<file path="src/rtl/buffet_pkg.sv">
// Shared widths, payload structs and helpers for the buffet controller family.
package buffet_pkg;

  localparam int unsigned BUF_DATA_W  = 32;
  localparam int unsigned BUF_ADDR_W  = 8;
  localparam int unsigned BUF_SB_SIZE = 4;

  typedef struct packed {
    logic                  valid;
    logic [BUF_ADDR_W-1:0] addr;
  } sb_entry_t;

  typedef struct packed {
    logic                  valid;
    logic [BUF_ADDR_W-1:0] offset;
    logic [BUF_ADDR_W-1:0] addr;
    logic                  will_update;
  } read_stage_t;

  function automatic int unsigned buf_depth(input int unsigned aw);
    return 32'd1 << aw;
  endfunction

endpackage

</file>
<file path="src/rtl/buffet_scoreboard.sv">
// Read-will-update CAM: tracks absolute addresses with an update still pending.
module buffet_scoreboard
  import buffet_pkg::*;
#(
  parameter int unsigned SB_SIZE    = BUF_SB_SIZE,
  parameter int unsigned ADDR_WIDTH = BUF_ADDR_W
) (
  input  logic                  clk,
  input  logic                  reset_i,
  input  logic                  ins_en,
  input  logic [ADDR_WIDTH-1:0] ins_addr,
  input  logic                  clr_en,
  input  logic [ADDR_WIDTH-1:0] clr_addr,
  input  logic [ADDR_WIDTH-1:0] lookup_addr,
  output logic                  lookup_hit_c,
  output logic                  clr_hit_c,
  output logic                  full_c,
  output logic                  empty_c
);

  typedef struct packed {
    logic                  valid;
    logic [ADDR_WIDTH-1:0] addr;
  } entry_t;

  entry_t [SB_SIZE-1:0] ent;
  logic   [SB_SIZE-1:0] ins_sel;
  logic   [SB_SIZE-1:0] clr_sel;
  logic                 ins_found;
  logic                 clr_found;

  // Priority encode lowest free slot (insert) and lowest matching slot (clear).
  always_comb begin
    lookup_hit_c = 1'b0;
    full_c       = 1'b1;
    empty_c      = 1'b1;
    ins_sel      = '0;
    clr_sel      = '0;
    ins_found    = 1'b0;
    clr_found    = 1'b0;
    for (int i = 0; i < int'(SB_SIZE); i++) begin
      if (ent[i].valid) begin
        empty_c = 1'b0;
        if (ent[i].addr == lookup_addr) lookup_hit_c = 1'b1;
        if (ent[i].addr == clr_addr && !clr_found) begin
          clr_sel[i] = 1'b1;
          clr_found  = 1'b1;
        end
      end else begin
        full_c = 1'b0;
        if (!ins_found) begin
          ins_sel[i] = 1'b1;
          ins_found  = 1'b1;
        end
      end
    end
    clr_hit_c = clr_found;
  end

  always_ff @(posedge clk or posedge reset_i) begin
    if (reset_i) begin
      ent <= '0;
    end else begin
      for (int i = 0; i < int'(SB_SIZE); i++) begin
        if (clr_en && clr_sel[i]) ent[i].valid <= 1'b0;
        else if (ins_en && ins_sel[i]) ent[i] <= entry_t'{valid: 1'b1, addr: ins_addr};
      end
    end
  end

endmodule

</file>
<file path="src/rtl/buffet_ctrl_sb.sv">
// Circular buffet controller with RAW scoreboard, credit output and sticky error.
module buffet_ctrl_sb
  import buffet_pkg::*;
#(
  parameter int unsigned DATA_WIDTH = BUF_DATA_W,
  parameter int unsigned ADDR_WIDTH = BUF_ADDR_W,
  parameter int unsigned SB_SIZE    = BUF_SB_SIZE
) (
  input  logic                  clk,
  input  logic                  reset_i,
  input  logic [DATA_WIDTH-1:0] fill_data_i,
  input  logic                  fill_valid_i,
  output logic                  fill_ready_o,
  input  logic [ADDR_WIDTH-1:0] read_idx_i,
  input  logic                  read_will_update_i,
  input  logic                  read_valid_i,
  output logic                  read_ready_o,
  input  logic [ADDR_WIDTH-1:0] update_idx_i,
  input  logic [DATA_WIDTH-1:0] update_data_i,
  input  logic                  update_valid_i,
  output logic                  update_ready_o,
  input  logic [ADDR_WIDTH:0]   shrink_num_i,
  input  logic                  shrink_valid_i,
  output logic                  shrink_ready_o,
  output logic                  wr_en_o,
  output logic [ADDR_WIDTH-1:0] wr_addr_o,
  output logic [DATA_WIDTH-1:0] wr_data_o,
  output logic                  rd_en_o,
  output logic [ADDR_WIDTH-1:0] rd_addr_o,
  output logic [ADDR_WIDTH:0]   credit_o,
  output logic                  err_o
);

  localparam int unsigned   DEPTH   = buf_depth(ADDR_WIDTH);
  localparam int unsigned   CW      = ADDR_WIDTH + 1;
  localparam logic [CW-1:0] DEPTH_C = CW'(DEPTH);

  typedef struct packed {
    logic                  valid;
    logic [ADDR_WIDTH-1:0] offset;
    logic [ADDR_WIDTH-1:0] addr;
    logic                  will_update;
  } stage_t;

  logic [ADDR_WIDTH-1:0] head, tail;
  logic [CW-1:0]         count, count_next;
  stage_t                stage;
  logic [ADDR_WIDTH-1:0] upd_abs;
  logic fill_fire, upd_fire, read_fire, shrink_fire, shrink_ok, shrink_bad, dispatch;
  logic sb_hit, sb_clr_hit, sb_full, sb_empty;

  assign fill_ready_o   = ~reset_i & (count < DEPTH_C) & ~update_valid_i;
  assign update_ready_o = ~reset_i;
  assign read_ready_o   = ~reset_i & (~stage.valid | dispatch);
  assign shrink_ready_o = ~reset_i & ~stage.valid & sb_empty;

  assign fill_fire   = fill_valid_i & fill_ready_o;
  assign upd_fire    = update_valid_i & update_ready_o;
  assign read_fire   = read_valid_i & read_ready_o;
  assign shrink_fire = shrink_valid_i & shrink_ready_o;
  assign shrink_ok   = shrink_fire & (shrink_num_i <= count);
  assign shrink_bad  = shrink_fire & ~shrink_ok;
  assign upd_abs     = tail + update_idx_i;

  // Staged read leaves once its data exists, no pending update covers it, and a slot is free.
  assign dispatch = stage.valid & ({1'b0, stage.offset} < count) & ~sb_hit
                  & (~stage.will_update | ~sb_full);

  assign count_next = count + CW'(fill_fire) - (shrink_ok ? shrink_num_i : '0);

  buffet_scoreboard #(
    .SB_SIZE    (SB_SIZE),
    .ADDR_WIDTH (ADDR_WIDTH)
  ) u_sb (
    .clk          (clk),
    .reset_i      (reset_i),
    .ins_en       (dispatch & stage.will_update),
    .ins_addr     (stage.addr),
    .clr_en       (upd_fire),
    .clr_addr     (upd_abs),
    .lookup_addr  (stage.addr),
    .lookup_hit_c (sb_hit),
    .clr_hit_c    (sb_clr_hit),
    .full_c       (sb_full),
    .empty_c      (sb_empty)
  );

  always_ff @(posedge clk or posedge reset_i) begin
    if (reset_i) begin
      head      <= '0;
      tail      <= '0;
      count     <= '0;
      credit_o  <= DEPTH_C;
      stage     <= '0;
      wr_en_o   <= 1'b0;
      wr_addr_o <= '0;
      wr_data_o <= '0;
      rd_en_o   <= 1'b0;
      rd_addr_o <= '0;
      err_o     <= 1'b0;
    end else begin
      if (fill_fire) head <= head + ADDR_WIDTH'(1);
      if (shrink_ok) tail <= tail + shrink_num_i[ADDR_WIDTH-1:0];
      count    <= count_next;
      credit_o <= DEPTH_C - count_next;

      // Update owns the write port; fill is already held off by its ready.
      wr_en_o <= upd_fire | fill_fire;
      if (upd_fire) begin
        wr_addr_o <= upd_abs;
        wr_data_o <= update_data_i;
      end else if (fill_fire) begin
        wr_addr_o <= head;
        wr_data_o <= fill_data_i;
      end

      rd_en_o <= dispatch;
      if (dispatch) rd_addr_o <= stage.addr;

      if (read_fire) begin
        stage <= stage_t'{valid: 1'b1, offset: read_idx_i,
                          addr: tail + read_idx_i, will_update: read_will_update_i};
      end else if (dispatch) begin
        stage.valid <= 1'b0;
      end

      err_o <= err_o | shrink_bad | (upd_fire & ~sb_clr_hit);
    end
  end

endmodule

</file>
<file path="config.mk">
export PLATFORM = ihp-sg13g2
export DESIGN_NAME = buffet_ctrl_sb
export DESIGN_NICKNAME = d
export VERILOG_FILES = /design/src/rtl/buffet_pkg.sv /design/src/rtl/buffet_scoreboard.sv /design/src/rtl/buffet_ctrl_sb.sv
export SDC_FILE = /design/constraint.sdc
export NUM_CORES = 1
export LEC_CHECK = 0
export BUFFER_PORTS_ARGS = -buffer_cell sg13g2_buf_1
export CAP_MARGIN = 20
export CORE_ASPECT_RATIO = 0.9
export CORE_MARGIN = 17
export CORE_UTILIZATION = 52
export CTS_CLUSTER_SIZE = 5
export DETAILED_ROUTE_END_ITERATION = 7
export HOLD_SLACK_MARGIN = 0.08
export PLACE_DENSITY_LB_ADDON = 0.25
export SYNTH_ARGS = -nofsm -noshare
export SYNTH_HDL_FRONTEND = slang
export SYNTH_SLANG_ARGS = --single-unit
</file>
<file path="constraint.sdc">
create_clock -name clk -period 2.7 [get_ports clk]
set_input_delay 0 -clock clk [delete_from_list [all_inputs] [get_ports clk]]
set_output_delay 0 -clock clk [all_outputs]
set_load 0.02 [all_outputs]
</file>
==> results.txt, run 1 <==
#FFs+latches synth: 138
Finished Layout Cells: 1212
Fin. Hold Viols: 0
n_diodes: 0
vias in the first global route: 7709
Logic pwr share: 24.8%
switching power share of the total: 24.9%
row cnt: 42
failing checks: max-fanout violations
hold path endpoint: tail[2]
Total GRT Usage: 11.2%
# fillers: 1304
Num Clock Sinks: 138
tap cells: 0
Reg power frac: 42.7%
crit path kind: flip-flop to flip-flop
die width: 215 µm
initial antenna violation count: 0
status: complete, but fails checks
RSZ-0062 raised after global routing: no
Post-DRT Antenna Nets: 0
fin area: 19600 µm²
cell taking the most area after synthesis: dfrbpq_1
Yosys top cell area share: 43.9%
Critical Path RT: 2.93 ns
largest net degree at the start of global routing: 17
wire length on Metal2: 18100 µm
Root Buffer: buf_8
Clk Latency, worst-skew pair: 0.37 ns
sequential cell area: 6760 µm²
share of cells above drive strength 1: 5.03%
PostCTS Resize Cnt: 0
most common cell in the netlist: dfrbpq_1
multi-input logic area: 7910 µm²
Hold Path Origin: shrink_num_i[2]
placed cells: 1062
reg-to-reg startpoint: u_sb.ent[35]
Mean Syn Cell Area: 17.5 µm²
HP Class: primary input to flip-flop
clock share of power: 32.5%
worst-path fanout max: 4
htree depth: 5
Pwr per Cell Area: 396 nW/µm²
final number of max-transition violations: 0
R2R Setup Slk: 0.25 ns
Initial Util: 53.7%
min cycle time layout: 2.45 ns
top cells by instance count after synthesis: dfrbpq_1, mux2_1, xnor2_1
core area: 28700 µm²
Metal3 Wirelength: 17300 µm
area delta synth->final: 27.2%
Placer Congestion: 0.502
Setup violations, final: 0
max_cap viols: 0
Area contributors post-synth: dfrbpq_1, mux2_1, xnor2_1
Psw: 0.00193 W
CTS Buf Count: 49
reg2reg end: credit_o[8]
WP data arrival: 2.68 ns
Mapped Area: 15400 µm²
drt first pass iters: 4
via count: 7513
total power: 0.00776 W
post-synthesis cell type count: 36
leak pwr: 731 nW
Pint: 0.00582 W
routed wl Metal4: 1050 µm
Max VDD drop: 6.23 mV
IO Port Bufs: 159
Clock transition at path regs: 0.03 ns
setup TNS: 0 ns
Crit. End Element: flip-flop
hold path depth: 5
critical path launch point type: flip-flop
max-fanout violation count: 1
worst clock skew: 0.0183 ns
IO Count: 160
WL/cell: 30.0 µm
gr ovfl total: 0
hold slack final: 0.103 ns
Mapped Cells: 880
die area: 42500 µm²
routed vias/inst: 6.20
first-pass GRT wire length: 54800 µm
top_reg_cell synth: dfrbpq_1
Max Freq: 408 MHz
worst r2r path cells: 13
Period Utilization, post-route: 90.8%
final net count: 1300
post-placement cell area: 16600 µm²
DRC violations left: 0
Ys Warns: 1
TritonCTS clock tree: done
CTS max path bufs: 3
initial drt markers: 388
Worst-Margin Slew: 0.414 ns
register area share after synthesis: 43.9%
dpl hpwl: 25600 µm
Rel. slew slack: 83.5%
Mapped Nets: 976
WL final: 36400 µm
die height: 197 µm
==> cell type report <==
| class | instances | area share [%] |
|---|---|---|
| clock inverters | 10 | 0.278 |
| repair buffers | 335 | 16.3 |
| flip-flops and latches | 138 | 34.5 |
| multi-input cells | 646 | 40.4 |
| clock buffers | 49 | 7.67 |
| inverters | 34 | 0.953 |
==> metal layers <==
metal,track usage (%),vias up,share of wire (%)
Metal1,-,3825,-
Metal2,26.3,3492,50
Metal3,18.7,196,47
Metal4,0.245,0,2.9
Metal5,0,-,0
==> registers in the layout (all words and copies together), names as in the netlist <==
signal / cells
count: 9
credit_o: 8
err_o: 1
head: 8
rd_addr_o: 8
rd_en_o: 1
stage: 18
tail: 8
u_sb.ent: 36
wr_addr_o: 8
wr_data_o: 32
wr_en_o: 1
==> power by group through the flow <==
stage | Clock, W | Combinational, W | Sequential (W)
CTS | 0.00253 | 0.00186 | 0.00330
detailed placement | 0 | 0.00170 | 0.00332
global placement | 0 | 0.00168 | 0.00332
global route | 0.00265 | 0.00208 | 0.00334
finish | 0.00252 | 0.00192 | 0.00331
floorplan | 0 | 0.00124 | 0.00336
==> kinds of logic after synthesis <==
family                 Yosys count  share of synthesized area, %
AND/OR/NAND/NOR                250                          14.8
buffers and inverters           96                          4.83
AO/OA/AOI/OAI                  140                          9.46
multiplexers                   124                          14.6
XOR/XNOR                       132                          12.4
flip-flops                     138                          43.9
==> metrics by stage <==
step,utilization (%),worst slack (ns)
after detailed placement,57.9,0.102
after CTS,68.0,0.0854
after floorplan,-,0.506
final,68.2,0.248
after global placement,57.9,0.210
after global routing,68.2,0.0308
==> worst max path at each step <==
stage	slack (ns)	start	cells past startpoint	end
finish	0.25	u_sb.ent[35]	13	credit_o[8]
global placement	0.21	u_sb.ent[35]	14	credit_o[8]
global route	0.03	u_sb.ent[35]	13	credit_o[8]
CTS	0.09	u_sb.ent[35]	13	credit_o[8]
floorplan	0.51	u_sb.ent[8]	16	credit_o[8]
detailed placement	0.10	u_sb.ent[35]	13	credit_o[8]
==> layout by cell type, fill, tap and decap left out, types with 2 or more instances in the layout <==
| cell | Yosys | layout |
|---|---|---|
| nand2_1 | 57 | 57 |
| xnor2_1 | 86 | 86 |
| nor2b_1 | 17 | 17 |
| a221oi_1 | 16 | 16 |
| a21oi_1 | 37 | 37 |
| and2_1 | 11 | 11 |
| and3_1 | 7 | 7 |
| nor2_1 | 43 | 43 |
| mux2_1 | 124 | 124 |
| nand4_1 | 15 | 15 |
| or3_1 | 5 | 5 |
| inv_1 | 34 | 43 |
| nor4_1 | 13 | 13 |
| dfrbpq_1 | 138 | 138 |
| or2_1 | 5 | 5 |
| buf_2 | 10 | 2 |
| buf_1 | 45 | 250 |
| buf_16 | 1 | 16 |
| nor4_2 | 4 | 4 |
| a22oi_1 | 15 | 15 |
| o21ai_1 | 52 | 52 |
| nand2b_1 | 18 | 18 |
| nor3_1 | 13 | 13 |
| and4_1 | 2 | 2 |
| dlygate4sd3_1 | 0 | 83 |
| or4_1 | 3 | 3 |
| nand3_1 | 28 | 28 |
| nand3b_1 | 5 | 5 |
| buf_8 | 1 | 33 |
| xor2_1 | 46 | 46 |
| a21o_1 | 19 | 19 |
==> what timing repair did <==
| item | CTS | global route |
|---|---|---|
| endpoints found under the hold margin | 64 | 0 |
| setup endpoints to repair | 0 | 3 |
| setup buffers | 0 | 8 |
| hold buffers | 83 | 0 |
==> worst max-delay path, stage by stage, from the launching register on <==
cell	delay [ns]
dfrbpq_1	0.21
nor4_2	0.21
and3_2	0.21
nand3_1	0.21
a221oi_1	0.20
nand2_1	0.10
a221oi_1	0.19
buf_1	0.15
a21oi_1	0.06
a221oi_1	0.21
o21ai_1	0.19
nor2_1	0.16
a22oi_1	0.11
o21ai_1	0.09
Power figures use the tool's default switching activity.
==> run 2: changes to the inputs <==
--- a/config.mk
+++ b/config.mk
@@ -5,11 +5,12 @@
 export SDC_FILE = /design/constraint.sdc
 export NUM_CORES = 1
 export LEC_CHECK = 0
+export ABC_AREA = 1
 export BUFFER_PORTS_ARGS = -buffer_cell sg13g2_buf_1
 export CAP_MARGIN = 20
 export CORE_ASPECT_RATIO = 0.9
 export CORE_MARGIN = 17
-export CORE_UTILIZATION = 52
+export CORE_UTILIZATION = 51
 export CTS_CLUSTER_SIZE = 5
 export DETAILED_ROUTE_END_ITERATION = 7
 export HOLD_SLACK_MARGIN = 0.08
==> run 2 against run 1 <==
- the flow still finishes with violations (max-fanout violations)
- synthesized cell count up 8.6%
- sequential share of layout area up 2.0 points
- hold slack worse by 0.034 ns
- via count up 4.5%
- register-to-register slack worse by 0.07 ns
- utilization up 0.30 points
- critical endpoint unchanged
==> results.txt, run 2 <==
status: complete, but fails checks (unchanged)
failing checks: max-fanout violations (unchanged)
post-synthesis simple-gate area fraction: 21.2% (was 14.8%)
setup TNS: 0 ns (unchanged)
Clock transition at path regs: 0.03 ns (about the same)
top cells by instance count after synthesis: nand2_1, o21ai_1, dfrbpq_1 (was dfrbpq_1, mux2_1, xnor2_1)
area delta synth->final: 31.7% (was 27.2%)
R2R Setup Slk: 0.18 ns (was 0.25 ns)
Compound-Gate Fraction of Synth Area: 16.6% (was 9.46%)
initial antenna violation count: 0 (unchanged)
Period Utilization, post-route: 93.3% (was 90.8%)
vias in the first global route: 7985 (was 7709)
Critical Path RT: 2.96 ns (was 2.93 ns)
max_cap viols: 0 (unchanged)
# fillers: 1236 (was 1304)
die area: 40000 µm² (was 42500 µm²)
die height: 191 µm (was 197 µm)
final net count: 1386 (was 1300)
core area: 27000 µm² (was 28700 µm²)
Total GRT Usage: 11.6% (was 11.2%)
worst-path fanout max: 3 (was 4)
routed vias/inst: 6.05 (was 6.20)
Pwr per Cell Area: 493 nW/µm² (was 396 nW/µm²)
fin area: 18500 µm² (was 19600 µm²)
hold path endpoint: head[0] (was tail[2])
post-synthesis xor/xnor area fraction: 7.03% (was 12.4%)
Mean Syn Cell Area: 14.7 µm² (was 17.5 µm²)
Top Registers: u_sb.ent (36), wr_data_o (32), stage (18) (unchanged)
n_diodes: 0 (unchanged)
Clk Latency, worst-skew pair: 0.37 ns (about the same)
hold slack final: 0.0688 ns (was 0.103 ns)
initial drt markers: 461 (was 388)
Root Buffer: buf_8 (unchanged)
leak pwr: 686 nW (was 731 nW)
drt first pass iters: 4 (unchanged)
sequential cell area: 6760 µm² (unchanged)
post-placement cell area: 15400 µm² (was 16600 µm²)
Yosys top cell area share: 48.1% (was 43.9%)
TritonCTS clock tree: done (unchanged)
largest net degree at the start of global routing: 17 (unchanged)
share of cells above drive strength 1: 7.78% (was 5.03%)
wire length on Metal2: 16200 µm (was 18100 µm)
Mapped Area: 14000 µm² (was 15400 µm²)
Max Freq: 397 MHz (was 408 MHz)
#FFs+latches synth: 138 (unchanged)
WL/cell: 26.7 µm (was 30.0 µm)
WP data arrival: 2.77 ns (was 2.68 ns)
dpl hpwl: 24400 µm (was 25600 µm)
reg2reg end: credit_o[8] (unchanged)
via count: 7852 (was 7513)
routed wl Metal4: 1890 µm (was 1050 µm)
most common cell in the netlist: nand2_1 (was dfrbpq_1)
Area contributors post-synth: dfrbpq_1, o21ai_1, nand2_1 (was dfrbpq_1, mux2_1, xnor2_1)
gr ovfl total: 0 (unchanged)
most frequent cells in the layout: buf_1, nand2_1, o21ai_1 (was buf_1, dfrbpq_1, mux2_1)
Placer Congestion: 0.572 (was 0.502)
register area share after synthesis: 48.1% (was 43.9%)
mux share of post-synthesis cell area: 0.258% (was 14.6%)
worst clock skew: 0.00870 ns (was 0.0183 ns)
HP Class: primary input to flip-flop (unchanged)
Initial Util: 52.0% (was 53.7%)
RSZ-0062 raised after global routing: yes (was no)
row cnt: 41 (was 42)
min cycle time layout: 2.52 ns (was 2.45 ns)
largest family of logic cells by synthesized area: simple AND/OR/NAND/NOR gates (unchanged)
most common cell after layout, fill and taps aside: buf_1 (unchanged)
crit path kind: flip-flop to flip-flop (unchanged)
Num Clock Sinks: 138 (unchanged)
CTS max path bufs: 3 (unchanged)
Setup violations, final: 0 (unchanged)
Biggest register: u_sb.ent (unchanged)
DRC violations left: 0 (unchanged)
Metal3 Wirelength: 16600 µm (was 17300 µm)
Max VDD drop: 17.4 mV (was 6.23 mV)
critical path launch point type: flip-flop (unchanged)
tap cells: 0 (unchanged)
Ys Warns: 1 (unchanged)
Post-DRT Antenna Nets: 0 (unchanged)
cell taking the most area after synthesis: dfrbpq_1 (unchanged)
Rel. slew slack: 84.8% (was 83.5%)
Worst-Margin Slew: 0.382 ns (was 0.414 ns)
hold path depth: 4 (was 5)
Highest Signal Layer: Metal5 (was Metal4)
Hold Path Origin: update_valid_i (was shrink_num_i[2])
max-fanout violation count: 1 (unchanged)
total power: 0.00912 W (was 0.00776 W)
first-pass GRT wire length: 53800 µm (was 54800 µm)
Mapped Nets: 1052 (was 976)
Mapped Cells: 956 (was 880)
post-synthesis cell type count: 34 (was 36)
worst r2r path cells: 20 (was 13)
reg-to-reg startpoint: stage[17] (was u_sb.ent[35])
max reg flops: 36 (unchanged)
die width: 209 µm (was 215 µm)
htree depth: 5 (unchanged)
top_reg_cell synth: dfrbpq_1 (unchanged)
IO Port Bufs: 159 (unchanged)
Crit. End Element: flip-flop (unchanged)
CTS Buf Count: 49 (unchanged)
multi-input logic area: 6340 µm² (was 7910 µm²)
WL final: 34600 µm (was 36400 µm)
final number of max-transition violations: 0 (unchanged)
Fin. Hold Viols: 0 (unchanged)
IO Count: 160 (unchanged)
[run 2: changes by cell type after synthesis, sizes merged, moves of 33 or more]
cell	change
nand2	+150
mux2	-122
o21ai	+114
inv	+70
nand2b	+33
xnor2	-56
[run 2: metal layers]
layer	GRT usage [%]	up-vias
Metal1	-	3930
Metal2	27.3	3653
Metal3	19.4	267
Metal4	0.891	2
Metal5	0	-
[run 2: kinds of logic (layout without fill, tap and decap cells)]
family	Yosys count	after routing
AO/OA/AOI/OAI	245	245
XOR/XNOR	68	68
buffers and inverters	146	488
flip-flops	138	138
multiplexers	2	2
AND/OR/NAND/NOR	357	357
[run 2: cell type report]
type	instances	share of cell area [%]
repair buffers	325	17.4
clock buffers	49	8.13
flip-flops and latches	138	36.5
inverters	104	3.33
clock inverters	10	0.294
multi-input cells	672	34.3
[run 2: worst max-delay path: stages, from the launching register on]
cell	delay [ns]
dfrbpq_1	0.21
inv_2	0.05
nand4_1	0.14
nor3_2	0.10
nand2_1	0.14
buf_1	0.11
a21oi_1	0.11
nand4_1	0.23
nand2_2	0.09
nand2_2	0.07
o21ai_1	0.14
xor2_1	0.15
nor3_2	0.14
nor2b_2	0.17
nand2_2	0.09
nor2_2	0.09
nor2b_2	0.16
inv_2	0.05
nor2_2	0.06
nand2_2	0.06
nand2_2	0.03
[run 2: report_power, final]
group	internal (W)	switching [W]
clock network	0.00177	0.000747
logic	0.000977	0.00146
registers	0.00376	0.000402
total	0.00650	0.00261
[run 2: worst max-delay path by stage]
stage               from     endpoint  slack [ns]
3_3_place_gp    count[8]  credit_o[8]        0.14
3_5_place_dp    count[0]  credit_o[8]        0.13
4_1_cts         count[0]  credit_o[8]        0.11
6_report       stage[17]  credit_o[8]        0.18
2_1_floorplan    reset_i  credit_o[8]        0.08
5_1_grt        stage[17]  credit_o[8]       -0.01
[run 2: repair_timing]
action                                  CTS  global route
hold buffers                             94             0
setup buffers                             0             1
endpoints found under the hold margin    70             0
endpoints found under the setup margin    0             3
resized for setup                         0             4
[run 2: through the flow]
step / utilization, % / setup slack [ns] / std cells
final: 68.5 / 0.182 / 1298
after global routing: 68.5 / -0.0130 / 1298
after CTS: 68.4 / 0.109 / 1297
after detailed placement: 57.0 / 0.127 / 1144
after global placement: 57.0 / 0.141 / 1144
after floorplan: - / 0.0797 / 956
==> run 3: changes to the inputs <==
--- a/config.mk
+++ b/config.mk
@@ -10,7 +10,7 @@
 export CAP_MARGIN = 20
 export CORE_ASPECT_RATIO = 0.9
 export CORE_MARGIN = 17
-export CORE_UTILIZATION = 51
+export CORE_UTILIZATION = 42
 export CTS_CLUSTER_SIZE = 5
 export DETAILED_ROUTE_END_ITERATION = 7
 export HOLD_SLACK_MARGIN = 0.08
==> run 3 against run 2 <==
- the flow still finishes with violations (max-fanout violations)
- final cell count increased by 0.31%
- sequential cell count unchanged
- sequential power about the same
- clock-buffer cell count unchanged
- critical endpoint unchanged
==> results.txt, run 3 (same netlist as run 2, synthesis figures left out) <==
HP Class: primary input to flip-flop (unchanged)
CTS max path bufs: 3 (unchanged)
row cnt: 45 (was 41)
CP Launch Point: count[8] (was stage[17])
gr ovfl total: 0 (unchanged)
Biggest register: u_sb.ent (unchanged)
worst-path fanout max: 4 (was 3)
core area: 32700 µm² (was 27000 µm²)
Pwr per Cell Area: 490 nW/µm² (was 493 nW/µm²)
max-fanout violation count: 1 (unchanged)
Setup violations, final: 0 (unchanged)
Metal3 Wirelength: 16200 µm (was 16600 µm)
most common cell after layout, fill and taps aside: buf_1 (unchanged)
WP data arrival: 2.71 ns (was 2.77 ns)
Max VDD drop: 9.39 mV (was 17.4 mV)
RSZ-0062 raised after global routing: yes (unchanged)
initial antenna violation count: 0 (unchanged)
die width: 227 µm (was 209 µm)
Worst setup endpoint: credit_o[8] (unchanged)
WL/cell: 26.0 µm (was 26.7 µm)
final net count: 1390 (was 1386)
share of cells above drive strength 1: 7.60% (was 7.78%)
status: complete, but fails checks (unchanged)
Clock transition at path regs: 0.03 ns (about the same)
Initial Util: 42.9% (was 52.0%)
Period Utilization, post-route: 91.2% (was 93.3%)
dpl ws: 0.105 ns (was 0.127 ns)
worst r2r path cells: 19 (was 20)
Highest Signal Layer: Metal4 (was Metal5)
hold slack final: 0.102 ns (was 0.0688 ns)
failing checks: max-fanout violations (unchanged)
TritonCTS clock tree: done (unchanged)
Top Registers: u_sb.ent (36), wr_data_o (32), stage (18) (unchanged)
most frequent cells in the layout: buf_1, nand2_1, o21ai_1 (unchanged)
Critical Path RT: 2.95 ns (was 2.96 ns)
Fin. Hold Viols: 0 (unchanged)
die height: 208 µm (was 191 µm)
Placer Congestion: 0.516 (was 0.572)
drt first pass iters: 5 (was 4)
final number of max-transition violations: 0 (unchanged)
worst clock skew: 0.0104 ns (was 0.00870 ns)
die area: 47100 µm² (was 40000 µm²)
max reg flops: 36 (unchanged)
Post-DRT Antenna Nets: 0 (unchanged)
routed vias/inst: 5.84 (was 6.05)
IO Port Bufs: 159 (unchanged)
total power: 0.00906 W (was 0.00912 W)
n_diodes: 0 (unchanged)
vias in the first global route: 7882 (was 7985)
Worst-Margin Slew: 0.363 ns (was 0.382 ns)
Total GRT Usage: 9.58% (was 11.6%)
final core occ: 56.5% (was 68.5%)
final setup margin: 0.237 ns (was 0.182 ns)
htree depth: 5 (unchanged)
tap cells: 0 (unchanged)
Max Freq: 406 MHz (was 397 MHz)
reg-to-reg startpoint: count[8] (was stage[17])
initial drt markers: 419 (was 461)
area delta synth->final: 31.6% (was 31.7%)
Num Clock Sinks: 138 (unchanged)
first-pass GRT wire length: 52400 µm (was 53800 µm)
routed wl Metal4: 1030 µm (was 1890 µm)
reg2reg end: credit_o[8] (unchanged)
via count: 7610 (was 7852)
wire length on Metal2: 16700 µm (was 16200 µm)
Clk Latency, worst-skew pair: 0.37 ns (about the same)
max_cap viols: 0 (unchanged)
Crit. End Element: flip-flop (unchanged)
min cycle time layout: 2.46 ns (was 2.52 ns)
R2R Setup Slk: 0.24 ns (was 0.18 ns)
largest net degree at the start of global routing: 17 (unchanged)
IO Count: 160 (unchanged)
Root Buffer: buf_8 (unchanged)
Rel. slew slack: 85.5% (was 84.8%)
WL final: 33900 µm (was 34600 µm)
CTS Buf Count: 49 (unchanged)
critical path launch point type: flip-flop (unchanged)
dpl hpwl: 25300 µm (was 24400 µm)
DRC violations left: 0 (unchanged)
crit path kind: flip-flop to flip-flop (unchanged)
leak pwr: 1030 nW (was 686 nW)
[run 3: critical path, cell delays in order, from the launching register on]
cell           delay, ns
dfrbpq_1            0.21
nor3_1              0.15
nand2_1             0.10
dlygate4sd3_1       0.41
buf_1               0.13
nand4_1             0.06
buf_2               0.10
buf_1               0.08
nand2_1             0.07
nor2b_1             0.10
xnor2_1             0.14
nor3_2              0.14
nor2b_2             0.16
nand2_2             0.08
nor2_2              0.08
nor2b_2             0.15
inv_2               0.04
nor2_2              0.06
nand2_2             0.06
nand2_2             0.03
[run 3: worst min path at each step]
stage	startpoint	endpoint	slack (ns)	cells past startpoint
finish	update_idx_i[4]	wr_addr_o[4]	0.10	5
global route	reset_i	count[0]	0.11	3
CTS	update_idx_i[6]	wr_addr_o[7]	0.09	5
detailed placement	read_will_update_i	stage[0]	0.20	2
global placement	read_will_update_i	stage[0]	0.19	2
floorplan	update_valid_i	fill_ready_o	0.06	1
[run 3: stage by stage]
stage	cell area (µm²)	instances	setup TNS, ns
detailed placement	15400	1147	0
finish	18500	1302	0
CTS	18400	1296	0
global route	18500	1302	-0.00301
global placement	15400	1147	0
floorplan	14000	956	0
[run 3: layout make-up]
class / count / area (µm²)
clock inverters: 10 / 54.4
multi-input cells: 672 / 6340
fillers: 1786 / 14300
flip-flops and latches: 138 / 6760
inverters: 104 / 615
repair buffers: 329 / 3220
clock buffers: 49 / 1500
[run 3: where the power goes]
part           switching, W  total, W  internal [W]
Combinational       0.00143   0.00239      0.000955
Clock              0.000764   0.00253       0.00177
Sequential         0.000384   0.00415       0.00376
Total               0.00258   0.00906       0.00648
[run 3: metal layers]
layer / global-route usage (%) / vias up
Metal5: 0 / -
Metal4: 0.122 / 0
Metal3: 16.4 / 167
Metal2: 22.5 / 3509
Metal1: - / 3934
[run 3: what timing repair did]
action | in CTS | in global routing
hold buffers | 90 | 0
setup buffers | 0 | 6
endpoints found under the setup margin | 0 | 5
resized for setup | 0 | 1
hold endpoints to repair | 65 | 0
